[src/rtl/lsu_ctrl.sv]
// Load/store sequencer between execute and data_memory: validates a request,
// drives one memory access cycle, then holds an extended response until taken.
//
// state    | meaning
// ---------+---------------------------------------------------------------
// S_IDLE   | ready for a request; decode errors on acceptance
// S_ACCESS | single memory cycle with exactly one enable high
// S_RESP   | response held until resp_ready
module lsu_ctrl #(
  parameter int unsigned MEM_BYTES = 4096
) (
  input  logic        clk,
  input  logic        rst_n,
  input  logic        req_valid,
  output logic        req_ready,
  input  logic        req_write,
  input  logic [2:0]  req_funct3,
  input  logic [63:0] req_addr,
  input  logic [63:0] req_wdata,
  output logic        resp_valid,
  input  logic        resp_ready,
  output logic [63:0] resp_rdata,
  output logic        resp_err,
  output logic [1:0]  resp_err_code,
  output logic [63:0] mem_addr,
  output logic [63:0] mem_wdata,
  output logic        mem_write_en,
  output logic        mem_read_en,
  output logic [2:0]  load_format,
  output logic [1:0]  store_format,
  input  logic [63:0] mem_rdata
);

  typedef enum logic [1:0] {S_IDLE, S_ACCESS, S_RESP} state_t;

  state_t      r_state;
  logic        r_write;
  logic [2:0]  r_funct3;

  logic [2:0]  w_size_m1;
  logic        w_illegal;
  logic        w_misaligned;
  logic [64:0] w_last_byte;
  logic        w_out_of_range;
  logic [1:0]  w_err_code;
  logic [2:0]  w_load_fmt;
  logic [63:0] w_load_ext;

  assign req_ready  = (r_state == S_IDLE);
  assign resp_valid = (r_state == S_RESP);

  always_comb begin
    w_size_m1 = 3'd0;
    case (req_funct3[1:0])
      2'b00: w_size_m1 = 3'd0;
      2'b01: w_size_m1 = 3'd1;
      2'b10: w_size_m1 = 3'd3;
      2'b11: w_size_m1 = 3'd7;
      default: w_size_m1 = 3'd0;
    endcase
  end

  // 65-bit sum so an address near 2^64 cannot wrap back into range
  assign w_last_byte    = {1'b0, req_addr} + {62'd0, w_size_m1};
  assign w_out_of_range = (w_last_byte >= 65'(MEM_BYTES));
  assign w_misaligned   = |(req_addr[2:0] & w_size_m1);
  assign w_illegal      = req_write ? req_funct3[2] : (req_funct3 == 3'b111);
  assign w_load_fmt     = (req_funct3[1:0] == 2'b11) ? 3'b101 : {1'b0, req_funct3[1:0]};

  always_comb begin
    w_err_code = 2'b00;
    if (w_illegal)           w_err_code = 2'b11;
    else if (w_misaligned)   w_err_code = 2'b01;
    else if (w_out_of_range) w_err_code = 2'b10;
  end

  always_comb begin
    w_load_ext = mem_rdata;
    case (r_funct3)
      3'b000: w_load_ext = {{56{mem_rdata[7]}},  mem_rdata[7:0]};
      3'b001: w_load_ext = {{48{mem_rdata[15]}}, mem_rdata[15:0]};
      3'b010: w_load_ext = {{32{mem_rdata[31]}}, mem_rdata[31:0]};
      3'b100: w_load_ext = {56'd0, mem_rdata[7:0]};
      3'b101: w_load_ext = {48'd0, mem_rdata[15:0]};
      3'b110: w_load_ext = {32'd0, mem_rdata[31:0]};
      default: w_load_ext = mem_rdata;
    endcase
  end

  always_ff @(posedge clk or negedge rst_n) begin
    if (!rst_n) begin
      r_state       <= S_IDLE;
      r_write       <= 1'b0;
      r_funct3      <= 3'd0;
      resp_rdata    <= 64'd0;
      resp_err      <= 1'b0;
      resp_err_code <= 2'b00;
      mem_addr      <= 64'd0;
      mem_wdata     <= 64'd0;
      mem_write_en  <= 1'b0;
      mem_read_en   <= 1'b0;
      load_format   <= 3'b000;
      store_format  <= 2'b00;
    end else begin
      case (r_state)
        S_IDLE: begin
          if (req_valid) begin
            r_write    <= req_write;
            r_funct3   <= req_funct3;
            resp_rdata <= 64'd0;
            if (w_err_code != 2'b00) begin
              resp_err      <= 1'b1;
              resp_err_code <= w_err_code;
              r_state       <= S_RESP;
            end else begin
              resp_err      <= 1'b0;
              resp_err_code <= 2'b00;
              mem_addr      <= req_addr;
              mem_wdata     <= req_wdata;
              if (req_write) begin
                store_format <= req_funct3[1:0];
                mem_write_en <= 1'b1;
              end else begin
                load_format  <= w_load_fmt;
                mem_read_en  <= 1'b1;
              end
              r_state <= S_ACCESS;
            end
          end
        end
        S_ACCESS: begin
          mem_write_en <= 1'b0;
          mem_read_en  <= 1'b0;
          if (!r_write) resp_rdata <= w_load_ext;
          r_state <= S_RESP;
        end
        S_RESP: begin
          if (resp_ready) r_state <= S_IDLE;
        end
        default: r_state <= S_IDLE;
      endcase
    end
  end

endmodule
[config.mk]
export PLATFORM = asap7
export DESIGN_NAME = lsu_ctrl
export DESIGN_NICKNAME = d
export VERILOG_FILES = /design/src/rtl/lsu_ctrl.sv
export SDC_FILE = /design/constraint.sdc
export NUM_CORES = 1
export LEC_CHECK = 0
export BUFFER_PORTS_ARGS = -buffer_cell BUFx4_ASAP7_75t_R
export CORE_MARGIN = 0.75
export CORE_UTILIZATION = 49
export CORNER = BC
export DETAILED_ROUTE_END_ITERATION = 8
export PLACE_DENSITY = 0.78
export SYNTH_ARGS = -nofsm -noshare
export SYNTH_HDL_FRONTEND = slang
export SYNTH_SLANG_ARGS = --single-unit
export TNS_END_PERCENT = 5
[constraint.sdc]
# times in ps, capacitances in fF
create_clock -name clk -period 990 [get_ports clk]
set_input_delay 49.5 -clock clk [delete_from_list [all_inputs] [get_ports clk]]
set_output_delay 49.5 -clock clk [all_outputs]
set_load 1 [all_outputs]
* After elaboration in Yosys (flattened, before gate mapping)
Index checks and enable logic that the tools add are counted.
** Storage, ports and cells
- Register bits :: 208
- Latch bits :: 0
- Bits in writable memories :: 0
- ROM bits :: 0
- Input port bits :: 200
- Output and inout bits :: 204
- Memories :: 0
** Operators by class
- $add $sub $neg :: 1
- Multipliers :: 0
- Divide/modulo/power cells :: 0
- $lt $le $gt $ge :: 1
- Equality and inequality tests :: 17
- Shift operators :: 0
- Multiplexer cells :: 24
- Bitwise logic cells :: 3
- Reductions and logical operators :: 14
** Operators by type and width (number)
- case mux 64 bit (6 select lines) :: 1
- two-way mux 64 bit :: 2
- case mux 64 bit (2 select lines) :: 1
- adder 64 x 3 -> 65 bit :: 1
- >= comparator 65 x 13 -> 1 bit (second input constant) :: 1
- AND reduction 4 bit :: 4
- two-way mux 2 bit :: 7
- == test 3 bit (second input constant) :: 4
- case mux 3 bit (4 select lines) :: 1
- two-way mux 1 bit :: 8
- inequality test 2 bit (second input constant) :: 4
- == test 2 bit (second input constant) :: 3
- case mux 2 bit (3 select lines) :: 1
- AND reduction 3 bit :: 2
- == test 2 x 1 -> 1 bit (second input constant) :: 2
- zero test 2 bit :: 2
- inequality test 2 x 1 -> 1 bit (second input constant) :: 2
- case mux 1 bit (2 select lines) :: 2
- AND reduction 2 bit :: 2
- nonzero test 2 bit :: 2
- AND 3 bit :: 1
- == test 3 x 1 -> 1 bit (second input constant) :: 1
- == test 3 x 2 -> 1 bit (second input constant) :: 1
- zero test 3 bit :: 1
- 3 further kinds :: 4

* Logic depth before layout (Yosys ltp)
Gate-level depths: netlist of the first run.
- Depth after elaboration :: 11
- Depth in mapped cells :: 15

* Worst setup path after synthesis of the first run
No wires, ideal clock.
- Path kind :: input to register
- Start :: in req_addr[14]
- End :: reg mem_wdata[28]
- Data arrival time :: 368.2 ps
- Setup slack :: 607.2 ps
- Stages :: 12
- Path through :: AND4x2 AND5x1 AND4x1 AND3x1 XOR2x2 OR5x1 OR5x1 OR5x1 BUFx6f BUFx6f NAND2x1 OA21x2
** Between the ends
- Longest elaborated chain between the ends :: 8
** Ends and longest elaborated chain
- from (decl) :: line 18 : input logic [63:0] req_addr,
- adder 64 x 3 -> 65 bit :: line 64 : assign w_last_byte = {1'b0, req_addr} + {62'd0, w_size_m1};
- >= comparator 65 x 13 -> 1 bit :: line 65 : assign w_out_of_range = (w_last_byte >= 65'(MEM_BYTES));
- two-way mux 2 bit :: line 74 : else if (w_out_of_range) w_err_code = 2'b10;
- two-way mux 2 bit :: line 73 : else if (w_misaligned) w_err_code = 2'b01;
- two-way mux 2 bit :: line 72 : if (w_illegal) w_err_code = 2'b11;
- nonzero test 2 bit :: line 111 : if (w_err_code != 2'b00) begin
- NOT 1 bit (no source line)
- AND reduction 3 bit (no source line)
- to (signal assigned) :: line 119 : mem_wdata <= req_wdata;
- to (decl) :: line 26 : output logic [63:0] mem_wdata,
No other way between the ends.
A chain may end at the register's enable or synchronous reset.

* Final worst setup path of the first run
- Start :: in req_addr[2]
- End :: reg mem_wdata[42]
** Between the ends
- Longest elaborated chain between the ends :: 8
- Elaborated cells between the ends (all ways) :: 10
- Those cells by class :: add/sub (1); order compare (1); mux (3); bitwise (2); reduce/logical (3)
** Ends and longest elaborated chain (line)
- adder 64 x 3 -> 65 bit :: 64
- >= comparator 65 x 13 -> 1 bit :: 65
- two-way mux 2 bit :: 74
- two-way mux 2 bit (*) :: 73
- two-way mux 2 bit (*) :: 72
- nonzero test 2 bit (*) :: 111
- NOT 1 bit (no source line) (*)
- AND reduction 3 bit (no source line) (*)
Every way passes the cells marked *; elsewhere a longest branch is shown, timed or not.

==> reports/metrics.yaml, run 1 <==
pwr:
  cellLeakagePower_uw: 0.1333
  pwr_density_cell_nw_per_um2: 2821
  ir_drop_mv: 0.9771
detailed_routing:
  drtAntennaViolNets: 0
  drc_errors: 0
  viasPerCell: 6.807
  route.m4.wl_um: 529
  wl_m3_mm: 1.894
  detail_route.wirelength.m2_mm: 1.257
  wl_mm: 3.958
  wire_per_inst_um: 2.100
  vias: 12830
  detail_route.first_pass.iterations: 4
  drt_iter0_markers: 380
synth:
  synthTopCellsByArea: "DFFASRHQNx1 51%, INVx1 6.2%, OA21x2 5.7%"
  synth_top_area_cell: "DFFASRHQNx1"
  synth_most_common_cell: "INVx1"
  ys.flop_type: "DFFASRHQNx1"
  synth_area_per_cell_um2: 0.1442
  syn_inst: 1074
  synthArstFlopShare_pct: 100.0
  ys_seq_elements: 208
  yosysWarnings: 1
  yosysUniqueCellTypes: 38
  synth_top_area_share_pct: 50.91
  ys_top_cells_by_count: "221 x INVx1, 208 x DFFASRHQNx1, 91 x NAND2x1"
  seq_area_frac_synth_pct: 50.91
  syn_area_um2: 154.9
worst_setup_path:
  endpoint_kind: "flop"
  worstPathRequired_ps: 1045
  cp.arrival_ps: 591
  crit_fanout: 69
  crit_type: "input pin to flop"
  reg2reg_slack_ps: 568
  r2r-start: "r_state[1]$_DFFE_PN0P_"
  worstSetupStartpointType: "input pin"
  r2r_end: "mem_wdata[42]$_DFFE_PN0P_"
  ff2ff_path_depth: 7
hold_path:
  hold_path_class: "input pin to flop"
  min_from: "req_wdata[27]"
  hold_depth: 3
  min_to: "mem_wdata[27]$_DFFE_PN0P_"
final_layout:
  diodes: 0
  area_delta_synth_final_pct: 39.22
  fillCellCount: 1598
  nets: 1944
  drive_gt1_share_pct: 42.68
  instances_no_fill: 1885
  final_util_pct: 69.15
timing:
  hold_viol_final: 0
  worst_pin_slew_ps: 280.2
  slew_violations: 0
  relSlewSlack_pct: 12.43
  timing.final.crit_share_pct: 54.16
  setup_viol: 0
  rsz0062_at_grt: "no"
  tns_ps: 0
  finClkSkew_ps: 2.732
  period_needed_ps: 536.1
  fmax_mhz: 1865
clocking:
  cts_buffers: 24
  clock_path_buffers: 3
  path_clk_slew_ps: 13
  clkLatencyLatePin_ps: 69
  cts_num_sinks: 208
  htree_levels: 1
  ctsResizeCount: 0
  clockRootBuffer: "BUFx4"
  cts_tree: "done"
grt:
  grt_pass1_wl_mm: 6.132
  grt_max_degree: 125
  gr-usage-all-layers_pct: 12.73
  grt_overflow: 0
  grt_pass1_vias: 12080
floorplan:
  core-area_um2: 311.8
  pin_count: 404
  die_w_um: 19.28
  die_area_um2: 371.6
  die_y_um: 19.28
  initial_core_util_pct: 49.67
  placementRows: 65
placement:
  portBuffers: 403
  place_inst: 1759
  post-dp-hpwl_mm: 2.913
  place.gp.congestion: 0.6034
run_status:
  status: "completed"
flow_run:
  cap_violations: 0
[metrics by stage]
step	worst slack (ps)	cell area (um2)	power (uW)	hold WS [ps]
floorplan	607.2	163.9	300.0	32.60
global placement	412.8	203.3	344.9	38.23
detailed placement	406.6	203.3	345.8	38.02
CTS	469.5	215.5	608.8	0.5810
global route	442.0	215.6	625.3	2.612
finish	453.9	215.6	608.3	8.317
[cell usage in the layout, fill, tap and decap left out, types with 2 or more instances in the layout]
cell         Yosys  routed
AOI21x1          5       5
BUFx2           41      96
BUFx8            0      23
TIEHIx1          1     208
DFFASRHQNx1    208     208
AND5x1          21      21
NOR2x1           8       8
AO221x1          2       2
BUFx3            4       2
AO21x1          68      68
XNOR2x2          5       5
OR2x2            8       8
INVx1          221     221
NAND2x1         91      91
OAI21x1          5       5
BUFx4            0     406
OA21x2          87      87
XOR2x2          31      31
OR5x1            8       7
AND4x1          48      48
AND3x1          28      28
BUFx12           0       2
AO32x1          64      64
AND2x2          75      75
OR4x1            7       7
OR3x1           10      10
NOR3x1           2       2
AND2x4           2       2
OA31x2           2       2
[state kept, by name, indices dropped and copies added, names as in the netlist]
signal	cells
mem_wdata	64
resp_err_code	2
resp_rdata	64
mem_read_en	1
resp_err	1
r_funct3	3
load_format	3
r_state	2
store_format	2
mem_write_en	1
mem_addr	64
r_write	1
[report_power, final]
part / leakage [uW] / internal (uW) / total (uW) / switching (uW)
combinational: 0.105 / 65.5 / 131 / 65.4
clock: 0.00503 / 149 / 258 / 109
sequential: 0.0233 / 217 / 220 / 2.35
total: 0.133 / 431 / 608 / 177
[layout make-up]
type	instances	area, um2	area share [%]
clock buffers	36	5.745	2.664
clock inverters	1	0.1021	0.04734
inverters	221	9.667	4.483
multi-input cells	586	60.42	28.02
flip-flops and latches	208	78.85	36.57
well taps	130	3.791	1.758
tie cells	208	9.098	4.220
repair buffers	495	47.94	22.23
[metal layers]
metal  track usage [%]  part of all wire, %  vias up
M1                   -                    -     4703
M2               28.70                   32     6755
M3               25.51                   48     1090
M4               3.969                   13      282
M5               4.583                  7.0        2
M6                   0                    0        0
M7                   0                    0        -
[kinds of logic (layout without fill, tap and decap cells)]
kind of cell,after synthesis,count (layout),synth area share (%)
AO/OA/AOI/OAI,239,239,16.27
XOR/XNOR,37,37,3.841
AND/OR/NAND/NOR,310,310,18.89
buffers and inverters,279,753,10.05
other,1,208,0.02824
flip-flops,208,208,50.91
[timing repair]
| item | CTS | global route |
|---|---|---|
| setup buffers | 0 | 0 |
| hold buffers | 87 | 2 |
| endpoints found under the hold margin | 86 | 5 |
[worst max-delay path by stage]
stage,from,end,cells past startpoint
2_1_floorplan,req_addr[14],mem_wdata[28]$_DFFE_PN0P_,12
3_3_place_gp,req_addr[12],mem_wdata[12]$_DFFE_PN0P_,12
3_5_place_dp,req_addr[12],mem_wdata[36]$_DFFE_PN0P_,12
4_1_cts,req_addr[2],mem_wdata[36]$_DFFE_PN0P_,13
5_1_grt,req_addr[2],mem_wdata[42]$_DFFE_PN0P_,13
6_report,req_addr[2],mem_wdata[42]$_DFFE_PN0P_,13
[critical path, stage by stage]
cell     delay [ps]
BUFx2            11
BUFx4            21
OA221x2          27
OR3x1            47
NAND2x1          28
XNOR2x2          28
OR3x1            20
OR5x1            32
OR5x1            35
OR5x2           107
BUFx3            74
NAND2x1          30
OA21x2           19
(Power assumes the default switching activity.)
==> inputs of run 2 (changes only) <==
- ABC_AREA: unset -> 1
- PLACE_DENSITY: 0.78 -> 0.8
- clock period: 990 -> 430 ps (I/O delays scaled with it)
==> reports/metrics.yaml, run 2 <==
run_status:
  status: "completed"
detailed_routing:
  wl_mm: 5.155  # +30%
  viasPerCell: 6.243  # -8.3%
  detail_route.wirelength.m2_mm: 1.500  # +19%
  wl_m3_mm: 2.710  # +43%
  route.m4.wl_um: 668  # +26%
  drt_iter0_markers: 296  # -22%
  wire_per_inst_um: 2.063  # -1.8%
  vias: 15600  # +22%
  detail_route.first_pass.iterations: 4  # unchanged
  drc_errors: 0  # unchanged
  drtAntennaViolNets: 0  # unchanged
flow_run:
  cap_violations: 0  # unchanged
floorplan:
  placementRows: 70  # +7.7%
  core-area_um2: 358.2  # +15%
  initial_core_util_pct: 49.21  # -0.46 points
  die_w_um: 20.47  # +6.2%
  pin_count: 404  # unchanged
  die_y_um: 20.47  # +6.2%
  die_area_um2: 418.9  # +13%
clocking:
  clkLatencyLatePin_ps: 73  # +3 ps
  cts_buffers: 25  # +4.2%
  cts_num_sinks: 208  # unchanged
  path_clk_slew_ps: 15  # +2 ps
  ctsResizeCount: 0  # unchanged
  clock_path_buffers: 3  # unchanged
  htree_levels: 1  # unchanged
  cts_tree: "done"
  clockRootBuffer: "BUFx4"
final_layout:
  final_common_cell: "BUFx2"
  fillCellCount: 1509  # -5.6%
  area_delta_synth_final_pct: 50.46
  diodes: 0  # unchanged
  nets: 2544  # +31%
  drive_gt1_share_pct: 40.99  # -1.7 points
  most-common-layout-cells: "451 x BUFx2, 406 x BUFx4, 260 x INVx1"
  reg.largest.list: "mem_addr: 64 flops, mem_wdata: 64 flops, resp_rdata: 64 flops"
synth:
  yosysUniqueCellTypes: 28  # -26%
  ys_top_cells_by_count: "260 x INVx1, 234 x NAND2x1, 208 x DFFASRHQNx1"
  syn_area_um2: 176.3  # +14%
  synth_top_area_share_pct: 44.72  # -6.2 points
  synthTopCellsByArea: "DFFASRHQNx1 45%, NAND2x1 12%, NOR2x1 9.2%"
  ys_seq_elements: 208  # unchanged
  synth_most_common_cell: "INVx1"
  synthArstFlopShare_pct: 100.0  # unchanged
  seq_area_frac_synth_pct: 44.72  # -6.2 points
  yosysWarnings: 1  # unchanged
  ys.flop_type: "DFFASRHQNx1"
  synth_area_per_cell_um2: 0.1355  # -6.0%
  syn_inst: 1301  # +21%
  synth_top_area_cell: "DFFASRHQNx1"
timing:
  timing.final.crit_share_pct: 88.78
  finClkSkew_ps: 4.602  # +1.869 ps
  period_needed_ps: 381.8
  rsz0062_at_grt: "no"
  relSlewSlack_pct: 29.78  # +17 points
  fmax_mhz: 2619
  worst_slack_ps: 48.23  # -405.6 ps
  tns_ps: 0  # unchanged
  setup_viol: 0  # unchanged
  slew_violations: 0  # unchanged
  worst_pin_slew_ps: 224.7  # -55.50 ps
  hold_viol_final: 0  # unchanged
grt:
  grt_pass1_vias: 15080  # +25%
  grt_pass1_wl_mm: 7.628  # +24%
  gr-usage-all-layers_pct: 14.28  # +1.6 points
  grt_max_degree: 102  # -18%
  grt_overflow: 0  # unchanged
worst_setup_path:
  worstPathRequired_ps: 497  # -548 ps
  crit_fanout: 28  # -59%
  crit_type: "input pin to flop"
  cp.arrival_ps: 449  # -142 ps
  r2r_end: "mem_wdata[28]$_DFFE_PN0P_"
  r2r-start: "r_state[0]$_DFFE_PN0P_"
  worstSetupStartpointType: "input pin"
  endpoint_kind: "flop"
  reg2reg_slack_ps: 107  # -461 ps
  ff2ff_path_depth: 8  # +1
placement:
  place.gp.congestion: 0.5973  # -1.0%
  portBuffers: 403  # unchanged
  dp_slack_ps: 25.80  # -380.8 ps
  post-dp-hpwl_mm: 3.413  # +17%
hold_path:
  hold_path_class: "input pin to asynchronous set/reset pin"
pwr:
  ir_drop_mv: 2.467  # +150%
  pwr_density_cell_nw_per_um2: 5681  # +100%
  cellLeakagePower_uw: 0.1755  # +32%
## run 2: cell types whose count changed after synthesis, sizes merged, moves of 30 or more
cell	change
AO22	+63
AND2	-63
AO32	-64
AND4	-39
OA21	-78
NAND2	+143
NOR2	+179
OAI21	+86
INV	+39
NAND3	+30
## run 2: worst max-delay path: stages
cell,delay (ps)
BUFx2,11
BUFx4,19
BUFx2,13
INVx1,10
OAI21x1,10
OAI21x1,26
BUFx6f,26
NOR2x2,17
NAND3x1,28
NOR2x1,14
XNOR2x2,20
NAND2x1,8
NOR2x1,9
NAND2x1,10
NOR2x1,14
NAND3x2,19
NOR3x2,36
BUFx3,46
NAND2x1,18
BUFx2,17
OAI21x1,7
BUFx2,17
## run 2: worst max-delay path by stage
| stage | end | from | cells after the start | slack (ps) |
|---|---|---|---|---|
| detailed placement | mem_wdata[30]$_DFFE_PN0P_ | req_funct3[1] | 18 | 26 |
| floorplan | mem_wdata[17]$_DFFE_PN0P_ | req_funct3[0] | 17 | 107 |
| global route | mem_wdata[28]$_DFFE_PN0P_ | req_addr[2] | 22 | 38 |
| CTS | mem_wdata[27]$_DFFE_PN0P_ | req_addr[2] | 22 | 63 |
| finish | mem_wdata[29]$_DFFE_PN0P_ | req_addr[2] | 22 | 48 |
| global placement | mem_wdata[60]$_DFFE_PN0P_ | req_funct3[1] | 18 | 33 |
## run 2: area by class of cell
class                   instances  area (um2)  area share [%]
clock buffers                  40       5.657           2.133
multi-input cells             783       81.24           30.63
repair buffers                858       74.75           28.18
flip-flops and latches        208       78.85           29.72
tie cells                     208       9.098           3.430
well taps                     140       4.082           1.539
inverters                     260       11.37           4.287
clock inverters                 2      0.2187         0.08244
## run 2: routing by layer
metal  track usage (%)  part of all wire [%]  up-vias
M2               29.11                    29     8162
M3               32.17                    53     1269
M1                   -                     -     5865
M6                   0                     0        2
M7                   0                     0        -
M4               4.228                    13      300
M5               3.780                   5.3        4
## run 2: cell families (layout without fill, tap and decap cells)
group / Yosys count / after routing / synth area share, %
other: 1 / 208 / 0.02481
and+or+nand+nor: 504 / 504 / 27.33
DFF: 208 / 208 / 44.72
xor gates and xnor gates: 37 / 37 / 3.374
AOI/OAI and AO/OA: 242 / 242 / 15.37
buffers and inverters: 309 / 1160 / 9.171
## run 2: timing repair
item	in CTS	in global routing
hold buffers	413	27
setup buffers	0	0
hold endpoints to repair	225	59
## run 2: metrics by stage
stage	instance area [um2]	std cells	utilization, %	power [uW]	hold slack [ps]
after floorplan	185.4	1508	-	743.9	4.597
after global placement	227.3	2017	63.46	855.6	37.80
after detailed placement	227.3	2017	63.46	857.7	38.00
after CTS	263.3	2472	73.50	1492	-20.61
after global routing	265.3	2499	74.05	1544	-0.9509
final	265.3	2499	74.05	1507	2.057
## run 2: power by group
| part | switching [uW] | internal [uW] | total [uW] |
|---|---|---|---|
| clock network | 263 | 326 | 589 |
| registers | 6.49 | 549 | 556 |
| logic | 176 | 187 | 363 |
==> inputs of run 3 (changes only) <==
- GPL_TIMING_DRIVEN: unset -> 0
- PLACE_DENSITY: 0.8 -> 0.77
- clock period: 430 -> 440 ps (I/O delays scaled with it)
==> reports/metrics.yaml, run 3 (synthesized netlist as in run 2, its figures left out) <==
floorplan:
  placementRows: 70  # unchanged
  pin_count: 404  # unchanged
  die_area_um2: 418.9  # unchanged
  core-area_um2: 358.2  # unchanged
  die_w_um: 20.47  # unchanged
  die_y_um: 20.47  # unchanged
  initial_core_util_pct: 49.21  # unchanged
timing:
  period_needed_ps: 335.3
  slew_violations: 0  # unchanged
  setup_viol: 0  # unchanged
  worst_pin_slew_ps: 164.4  # -60.28 ps
  rsz0062_at_grt: "no"
  finClkSkew_ps: 4.083  # -0.5182 ps
  tns_ps: 0  # unchanged
  timing.final.crit_share_pct: 76.21
  fin_hold_ws_ps: 2.701  # +0.6433 ps
  fmax_mhz: 2982
  relSlewSlack_pct: 48.62  # +19 points
  hold_viol_final: 0  # unchanged
worst_setup_path:
  worstPathRequired_ps: 507  # +10 ps
  crit_type: "input pin to flop"
  r2r-start: "r_funct3[0]$_DFFE_PN0P_"
  reg2reg_slack_ps: 177  # +69 ps
  endpoint_kind: "flop"
  worstSetupStartpointType: "input pin"
  ff2ff_path_depth: 9  # +1
  crit_fanout: 10  # -64%
  cp.arrival_ps: 403  # -46 ps
  r2r_end: "resp_rdata[34]$_DFFE_PN0P_"
grt:
  grt_pass1_wl_mm: 7.874  # +3.2%
  grt_pass1_vias: 15190  # +0.75%
  gr-usage-all-layers_pct: 14.85  # +0.57 points
  grt_overflow: 0  # unchanged
  grt_max_degree: 77  # -25%
final_layout:
  reg.largest.list: "mem_addr: 64 flops, mem_wdata: 64 flops, resp_rdata: 64 flops"
  final_common_cell: "BUFx2"
  drive_gt1_share_pct: 41.59  # +0.59 points
  area_delta_synth_final_pct: 52.81
  most-common-layout-cells: "457 x BUFx2, 403 x BUFx4, 260 x INVx1"
  nets: 2566  # +0.86%
  diodes: 0  # unchanged
hold_path:
  min_to: "mem_wdata[18]$_DFFE_PN0P_"
  hold_depth: 6
  hold_path_class: "input pin to flop"
  min_from: "req_wdata[18]"
detailed_routing:
  drt_iter0_markers: 131  # -56%
  drtAntennaViolNets: 0  # unchanged
  wire_per_inst_um: 2.075  # +0.57%
  vias: 15830  # +1.5%
  drc_errors: 0  # unchanged
  viasPerCell: 6.274  # +0.49%
  detail_route.first_pass.iterations: 4  # unchanged
  wl_mm: 5.234  # +1.5%
clocking:
  htree_levels: 1  # unchanged
  clock_path_buffers: 3  # unchanged
  cts_tree: "done"
  clkLatencyLatePin_ps: 72  # about the same
  path_clk_slew_ps: 15  # about the same
  cts_buffers: 25  # unchanged
  cts_num_sinks: 208  # unchanged
  clockRootBuffer: "BUFx4"
pwr:
  ir_drop_mv: 3.077  # +25%
  cellLeakagePower_uw: 0.1798  # +2.4%
  pwr_density_cell_nw_per_um2: 5813  # +2.3%
placement:
  place.gp.congestion: 0.5871  # -1.7%
  portBuffers: 400  # -0.74%
  post-dp-hpwl_mm: 3.597  # +5.4%
run_status:
  status: "completed"
flow_run:
  cap_violations: 0  # unchanged
-- run 3: area by class of cell --
cell class	count	area (um2)
clock inverter	4	0.3208
fill	1689	88.82
inverter	260	11.37
sequential	208	78.85
multi-input combinational	783	81.24
tie	208	9.098
tap	140	4.082
buffer	49	4.797
clock buffer	40	6.663
timing repair buffer	831	72.99
-- run 3: metrics by stage --
step | power, uW | std cells | setup slack [ps] | utilization, % | cell area [um2]
finish | 1566 | 2523 | 104.7 | 75.21 | 269.4
global route | 1607 | 2523 | 95.97 | 75.21 | 269.4
floorplan | 727.0 | 1508 | 116.7 | - | 185.4
global placement | 841.1 | 2048 | 66.82 | 64.28 | 230.3
detailed placement | 843.2 | 2051 | 67.61 | 64.55 | 231.2
CTS | 1555 | 2515 | 111.8 | 75.04 | 268.8
-- run 3: layer usage --
layer	global-route usage, %	vias to the layer above	wire length, um
M6	0	0	0
M2	31.00	8332	1558
M3	32.67	1289	2686
M7	0	-	0
M5	4.516	2	299
M1	-	5910	-
M4	4.068	296	689
-- run 3: power breakdown --
group	switching [uW]	total [uW]	internal, uW
combinational	171	359	188
sequential	6.04	542	536
clock	269	665	395
total	447	1570	1120
-- run 3: how the worst max path moves through the flow --
stage / start / to / slack [ps] / depth (start not counted)
4_1_cts: req_addr[2] / mem_wdata[20]$_DFFE_PN0P_ / 112 / 20
5_1_grt: req_addr[2] / mem_wdata[35]$_DFFE_PN0P_ / 96 / 21
3_5_place_dp: req_funct3[0] / mem_wdata[21]$_DFFE_PN0P_ / 68 / 17
2_1_floorplan: req_funct3[0] / mem_wdata[17]$_DFFE_PN0P_ / 117 / 17
6_report: req_addr[2] / mem_wdata[35]$_DFFE_PN0P_ / 105 / 21
3_3_place_gp: req_funct3[0] / mem_wdata[19]$_DFFE_PN0P_ / 67 / 17
-- run 3: timing repair --
item	4_1_cts	5_1_grt
setup endpoints to repair	0	0
hold buffers	420	8
setup buffers	0	0
gates resized for setup	0	0
hold endpoints to repair	199	8
-- run 3: worst max-delay path, cell delays in order --
cell and delay (ps):
BUFx2 11, BUFx4 18, BUFx2 13, INVx1 10
OAI21x1 10, OAI21x1 27, BUFx6f 27, NOR3x1 26
NAND3x1 18, XOR2x2 23, NAND2x1 9, NOR2x1 9
NAND2x1 9, NOR2x1 17, NAND3x2 23, NOR3x2 27
BUFx2 35, NAND2x1 14, BUFx2 16, OAI21x1 7
BUFx2 14
